--- src/rtl/matmul_seq.sv ---
// Job sequencer for the DIMxDIM by DIM matrix-vector multiply datapath: loads operands from
// byte memory, runs the datapath under a watchdog, and writes the results back.
module matmul_seq #(
    parameter int unsigned DIM     = 8,
    parameter int unsigned DW      = 8,
    parameter int unsigned OW      = 24,
    parameter int unsigned ADDR_W  = 16,
    parameter int unsigned TIMEOUT = 1024
) (
    input  logic                    clk,
    input  logic                    rst,
    input  logic                    start,
    input  logic [ADDR_W-1:0]       a_base,
    input  logic [ADDR_W-1:0]       b_base,
    input  logic [ADDR_W-1:0]       c_base,
    output logic                    busy,
    output logic                    done,
    output logic                    err,
    output logic                    mem_rd_en,
    output logic [ADDR_W-1:0]       mem_rd_addr,
    input  logic [DW-1:0]           mem_rd_data,
    output logic                    mem_wr_en,
    output logic [ADDR_W-1:0]       mem_wr_addr,
    output logic [OW-1:0]           mem_wr_data,
    output logic [DIM*DIM*DW-1:0]   mm_a,
    output logic [DIM*DW-1:0]       mm_b,
    output logic                    mm_go,
    input  logic                    mm_done,
    input  logic [DIM*OW-1:0]       mm_c
);

    localparam int NA  = DIM * DIM;
    localparam int NRD = NA + DIM;
    localparam int IW  = $clog2(NRD + 1);
    localparam int CW  = $clog2(TIMEOUT + 1);
    localparam int JW  = (DIM > 1) ? $clog2(DIM) : 1;

    typedef enum logic [2:0] {
        StIdle,
        StLoad,
        StDrain,
        StRun,
        StStore,
        StFin
    } state_e;

    state_e              state_q, state_d;
    logic [IW-1:0]       idx_q, idx_d;
    logic [CW-1:0]       run_cnt_q, run_cnt_d;
    logic                abort_q, abort_d;
    logic [ADDR_W-1:0]   a_base_q, b_base_q, c_base_q;
    logic                pend_q;
    logic [IW-1:0]       pend_idx_q;
    logic [DIM*DIM*DW-1:0] mm_a_q;
    logic [DIM*DW-1:0]   mm_b_q;
    logic [DIM*OW-1:0]   res_q;
    logic                latch_base, latch_res;
    logic [JW-1:0]       wr_sel;

    always_comb begin
        state_d    = state_q;
        idx_d      = idx_q;
        run_cnt_d  = run_cnt_q;
        abort_d    = abort_q;
        latch_base = 1'b0;
        latch_res  = 1'b0;
        unique case (state_q)
            StIdle: begin
                if (start) begin
                    latch_base = 1'b1;
                    idx_d      = '0;
                    abort_d    = 1'b0;
                    state_d    = StLoad;
                end
            end
            StLoad: begin
                if (idx_q == IW'(NRD - 1)) begin
                    idx_d   = '0;
                    state_d = StDrain;
                end else begin
                    idx_d = idx_q + IW'(1);
                end
            end
            StDrain: begin
                run_cnt_d = '0;
                state_d   = StRun;
            end
            StRun: begin
                // A completion in the final watchdog cycle still wins over the abort.
                if (mm_done) begin
                    latch_res = 1'b1;
                    idx_d     = '0;
                    state_d   = StStore;
                end else if (run_cnt_q == CW'(TIMEOUT - 1)) begin
                    abort_d = 1'b1;
                    state_d = StFin;
                end else begin
                    run_cnt_d = run_cnt_q + CW'(1);
                end
            end
            StStore: begin
                if (idx_q == IW'(DIM - 1)) begin
                    state_d = StFin;
                end else begin
                    idx_d = idx_q + IW'(1);
                end
            end
            StFin: begin
                state_d = StIdle;
            end
            default: begin
                state_d = StIdle;
            end
        endcase
    end

    always_ff @(posedge clk) begin
        if (rst) begin
            state_q    <= StIdle;
            idx_q      <= '0;
            run_cnt_q  <= '0;
            abort_q    <= 1'b0;
            a_base_q   <= '0;
            b_base_q   <= '0;
            c_base_q   <= '0;
            pend_q     <= 1'b0;
            pend_idx_q <= '0;
            mm_a_q     <= '0;
            mm_b_q     <= '0;
            res_q      <= '0;
        end else begin
            state_q    <= state_d;
            idx_q      <= idx_d;
            run_cnt_q  <= run_cnt_d;
            abort_q    <= abort_d;
            // Read data lands one cycle after issue, so remember which slot it belongs to.
            pend_q     <= (state_q == StLoad);
            pend_idx_q <= idx_q;
            if (latch_base) begin
                a_base_q <= a_base;
                b_base_q <= b_base;
                c_base_q <= c_base;
            end
            if (latch_res) begin
                res_q <= mm_c;
            end
            if (pend_q) begin
                for (int k = 0; k < NA; k++) begin
                    if (pend_idx_q == IW'(k)) begin
                        mm_a_q[k*DW +: DW] <= mem_rd_data;
                    end
                end
                for (int k = 0; k < int'(DIM); k++) begin
                    if (pend_idx_q == IW'(NA + k)) begin
                        mm_b_q[k*DW +: DW] <= mem_rd_data;
                    end
                end
            end
        end
    end

    assign wr_sel = idx_q[JW-1:0];

    always_comb begin
        busy        = (state_q != StIdle);
        done        = (state_q == StFin);
        err         = (state_q == StFin) && abort_q;
        mm_go       = (state_q == StRun);
        mem_rd_en   = (state_q == StLoad);
        mem_wr_en   = (state_q == StStore);
        if (idx_q < IW'(NA)) begin
            mem_rd_addr = a_base_q + ADDR_W'(idx_q);
        end else begin
            mem_rd_addr = b_base_q + ADDR_W'(idx_q - IW'(NA));
        end
        mem_wr_addr = c_base_q + ADDR_W'(idx_q);
        mem_wr_data = res_q[wr_sel*OW +: OW];
    end

    assign mm_a = mm_a_q;
    assign mm_b = mm_b_q;

endmodule

--- config.mk ---
export PLATFORM = ihp-sg13g2
export DESIGN_NAME = matmul_seq
export DESIGN_NICKNAME = d
export VERILOG_FILES = /design/src/rtl/matmul_seq.sv
export SDC_FILE = /design/constraint.sdc
export NUM_CORES = 2
export LEC_CHECK = 0
export BUFFER_PORTS_ARGS = -buffer_cell sg13g2_buf_2
export CORE_ASPECT_RATIO = 1.25
export CORE_UTILIZATION = 51
export CTS_BUF_LIST = sg13g2_buf_4
export DETAILED_ROUTE_END_ITERATION = 10
export PLACE_DENSITY = 0.8
export SYNTH_ARGS = -nofsm -noshare
export SYNTH_HDL_FRONTEND = slang
export SYNTH_SLANG_ARGS = --single-unit
export TNS_END_PERCENT = 10
--- constraint.sdc ---
create_clock -name clk -period 1.46 [get_ports clk]
set_input_delay 0.292 -clock clk [delete_from_list [all_inputs] [get_ports clk]]
set_output_delay 0.292 -clock clk [all_outputs]
set_load 0.02 [all_outputs]
==> impl_results.md <==
* Drt drc at 0
* Failing checks: max-fanout violations, negative setup slack
* Gpl congestion at 0.631
* Vias in the first global route at 39169
* Final #Nets at 7135
* N_diodes at 0
* # fillers at 6140
* Netlist Area Pre-Place at 0.0722 mm²
* Total track usage at 0.173
* Placed cells at 6387
* DPL Wire Length at around 170000 µm
* Wire length on Metal4 at 33300 µm
* Run status: finished, violations left
* Core Area at 0.140 mm²
* CTS max path bufs at 4
* Pwr/cell area at 472 mW/mm²
* Clk_skew at 0.0374 ns
* Hold Fails Final Rpt at 0
* YS warnings at 1
* Most frequent cells in the layout: nand2_1, buf_2, tiehi
* Die area at around 0.17 mm²
* Crit-path max FO at 5
* Total power draw at around 46000 µW
* Slew @ Worst Pin at 0.334 ns
* VDD IR max at 18.9 mV
* PortBufs at 889
* RSZ-0062 raised after global routing: true
* CTS tree: done
* Iteration-0 DRC Markers at about 4500
* Gate Count Post-Synth at about 4400
* P_sw at 8130 µW
* Grt total ovfl at 0
* Crit path launch type: flop
* Wl on Metal2 at approximately 110000 µm
* Sw Ratio at 0.175
* Cell depth of the worst hold path at 4
* Worst-Skew Late Latency at around 0.63 ns
* Reg power frac at 0.679
* Initial core utilization at 0.517
* #FFs+latches synth at 846
* Num tapcells at 0
* Clk network pwr share at 0.247
* Vias at 42769
* Dpl ws at -0.405 ns
* Library cells used by synthesis at 30
* Most common cell after layout, fill and taps aside: nand2_1
* Fraction of layout cells with a size suffix above 1 at 0.219
* Highest routed layer: Metal5
* Die Span Y at between 400 and 500 µm
* Post-Layout Cell Count at between 6000 and 7000
* Die W at roughly 370 µm
* Area Overhead vs Synth at 36.4%
* Via density at 6.14
* CP arrival at ~2.2 ns
* Slew Limit Fails at 0
* Number of I/O pins at 890
* Final wirelength at 248000 µm
* CTS buffer count at 189
* First-pass GRT wire length at 331000 µm
* # setup viols final at 98
* Fin worst setup slack at -1.05 ns
* Power Internal at 38400 µW
* Cells on worst reg2reg path at 12
* CTS clk-pin slew, worst paths at ~0.06 ns
* Tmin final at 2.51 ns
* Clk sinks at 846
* Core Util, Final at 0.704
* Metal3 wire len at 99400 µm
* H-tree depth at 5
* Initial antenna violation count at 1
* Reg2Reg Capture Point: res_q[101]
* Fin crit share at 1.72
* Routed WL per cell at 35.6 µm
* Drt first pass iters at 7
* RR Startpoint: state_q[0]
* Required @ worst endpoint at 1.17 ns
* Worst reg2reg setup slack at -0.14 ns
* Comb pwr share at 0.074
* Largest net degree at the start of global routing at 17
* CP Class: reg -> out
* Avg Cell Area, Syn at 16.3 µm²
* Crit. End Element: primary output
* Leak pwr at 3.25 µW
* Relative slew slack at 0.867
* Final ANT Viol Nets at 0
* Std-Cell Rows at 110
* Min-Delay Path Class: in -> reg
* Max Cap Viol at 0
* Post-synthesis sequential area ratio at 0.574
* Clk root buf: buf_4
* Max Clock Freq at 0.398 GHz
* Hold EP: res_q[61]
* Min-delay src: mm_c[61]
* Pins over their fanout limit at 1
how the worst max path moves through the flow:
stage	cells after the start	from	end	slack [ns]
final	12	idx_q[1]	mem_wr_addr[10]	-1.05
after global routing	11	idx_q[1]	mem_wr_addr[12]	-1.26
after CTS	10	idx_q[0]	mem_wr_addr[15]	-1.01
after detailed placement	10	idx_q[1]	mem_wr_addr[12]	-0.40
after global placement	10	idx_q[1]	mem_wr_addr[15]	-0.37
after floorplan	10	idx_q[0]	mem_wr_addr[15]	-0.15
Yosys cell counts:
cell type | instances | share of area
nand2_1 | 1756 | 0.18
a21oi_1 | 848 | 0.11
dfrbpq_1 | 846 | 0.57
buf_1 | 377 | 0.038
nor2_1 | 138 | 0.014
buf_2 | 71 | 0.0089
mux4_1 | 48 | 0.025
xnor2_1 | 37 | 0.0074
mux2_1 | 35 | 0.0088
o21ai_1 | 29 | 0.0036
buf_4 | 26 | 0.0052
and2_1 | 24 | 0.0030
inv_1 | 24 | 0.0018
nor3_1 | 20 | 0.0025
xor2_1 | 20 | 0.0040
nand2b_1 | 19 | 0.0024
nor2b_1 | 18 | 0.0023
nand3_1 | 17 | 0.0021
a21o_1 | 10 | 0.0018
a22oi_1 | 10 | 0.0015
nand4_1 | 10 | 0.0015
a221oi_1 | 9 | 0.0018
or2_1 | 9 | 0.0011
and3_1 | 8 | 0.0014
buf_8 | 5 | 0.0016
nor4_1 | 5 | 0.00075
nor4_2 | 3 | 0.00091
and4_1 | 2 | 0.00040
nand3b_1 | 2 | 0.00035
tiehi | 1 | 0.00010
layout make-up:
class                           count  area, µm²  area share
Sequential cell                   846      41500       0.421
Multi-Input combinational cell   3077      27200       0.276
Timing Repair Buffer             1899      20100       0.204
Tie cell                          846       6140      0.0624
Clock buffer                      201       2920      0.0296
Clock inverter                     75        475     0.00483
Inverter                           24        156     0.00159
flip-flops by register name, summed over array words and instances (netlist names):
register / flops
run_cnt_q: 11
state_q: 3
pend_idx_q: 7
c_base_q: 16
b_base_q: 16
res_q: 192
mm_b: 64
idx_q: 7
mm_a: 512
a_base_q: 16
abort_q: 1
pend_q: 1
worst max-delay path: stages, from the launching register on:
cell and delay [ns]:
dfrbpq_2 0.22, buf_8 0.09, a22oi_1 0.08, buf_1 0.10, nor2_2 0.07, a221oi_1 0.14
o21ai_1 0.13, nand3_1 0.14, buf_8 0.12, buf_8 0.07, nor3_2 0.12, xor2_1 0.18
buf_2 0.14
repair_timing:
item	CTS	global route
gates resized for setup	83	239
endpoints found under the hold margin	265	1
setup buffers	13	48
endpoints found under the setup margin	172	643
hold buffers	250	1
pin swaps	20	43
logic make-up after synthesis:
family | Yosys count | synth area share
xor gates and xnor gates | 57 | 0.0115
buffers and inverters | 503 | 0.0555
other | 1 | 0.000101
DFF | 846 | 0.574
and+or+nand+nor | 2031 | 0.209
muxes | 83 | 0.0341
AOI/OAI and AO/OA | 906 | 0.115
stage by stage:
step	instance area (µm²)	hold WS (ns)	TNS, ns
finish	98400	0.212	-45.64
global route	98400	0.108	-62.76
CTS	96900	0.0345	-46.76
detailed placement	88800	0.285	-15.46
global placement	88700	0.263	-12.99
floorplan	78300	0.254	-3.66
layer usage:
layer / up-vias / track usage
Metal5: - / 0.000587
Metal4: 157 / 0.0343
Metal3: 3166 / 0.253
Metal2: 20229 / 0.422
Metal1: 19217 / -
power groups by stage:
| stage | Combinational (µW) | Sequential [µW] | Clock [µW] |
|---|---|---|---|
| 5_1_grt | 3600 | 31500 | 12300 |
| 2_1_floorplan | 1510 | 32000 | 0 |
| 6_report | 3430 | 31600 | 11500 |
| 4_1_cts | 2970 | 31600 | 11100 |
| 3_3_place_gp | 2400 | 32000 | 0 |
| 3_5_place_dp | 2440 | 32000 | 0 |
Note: power is estimated with default switching activity, not from simulation.
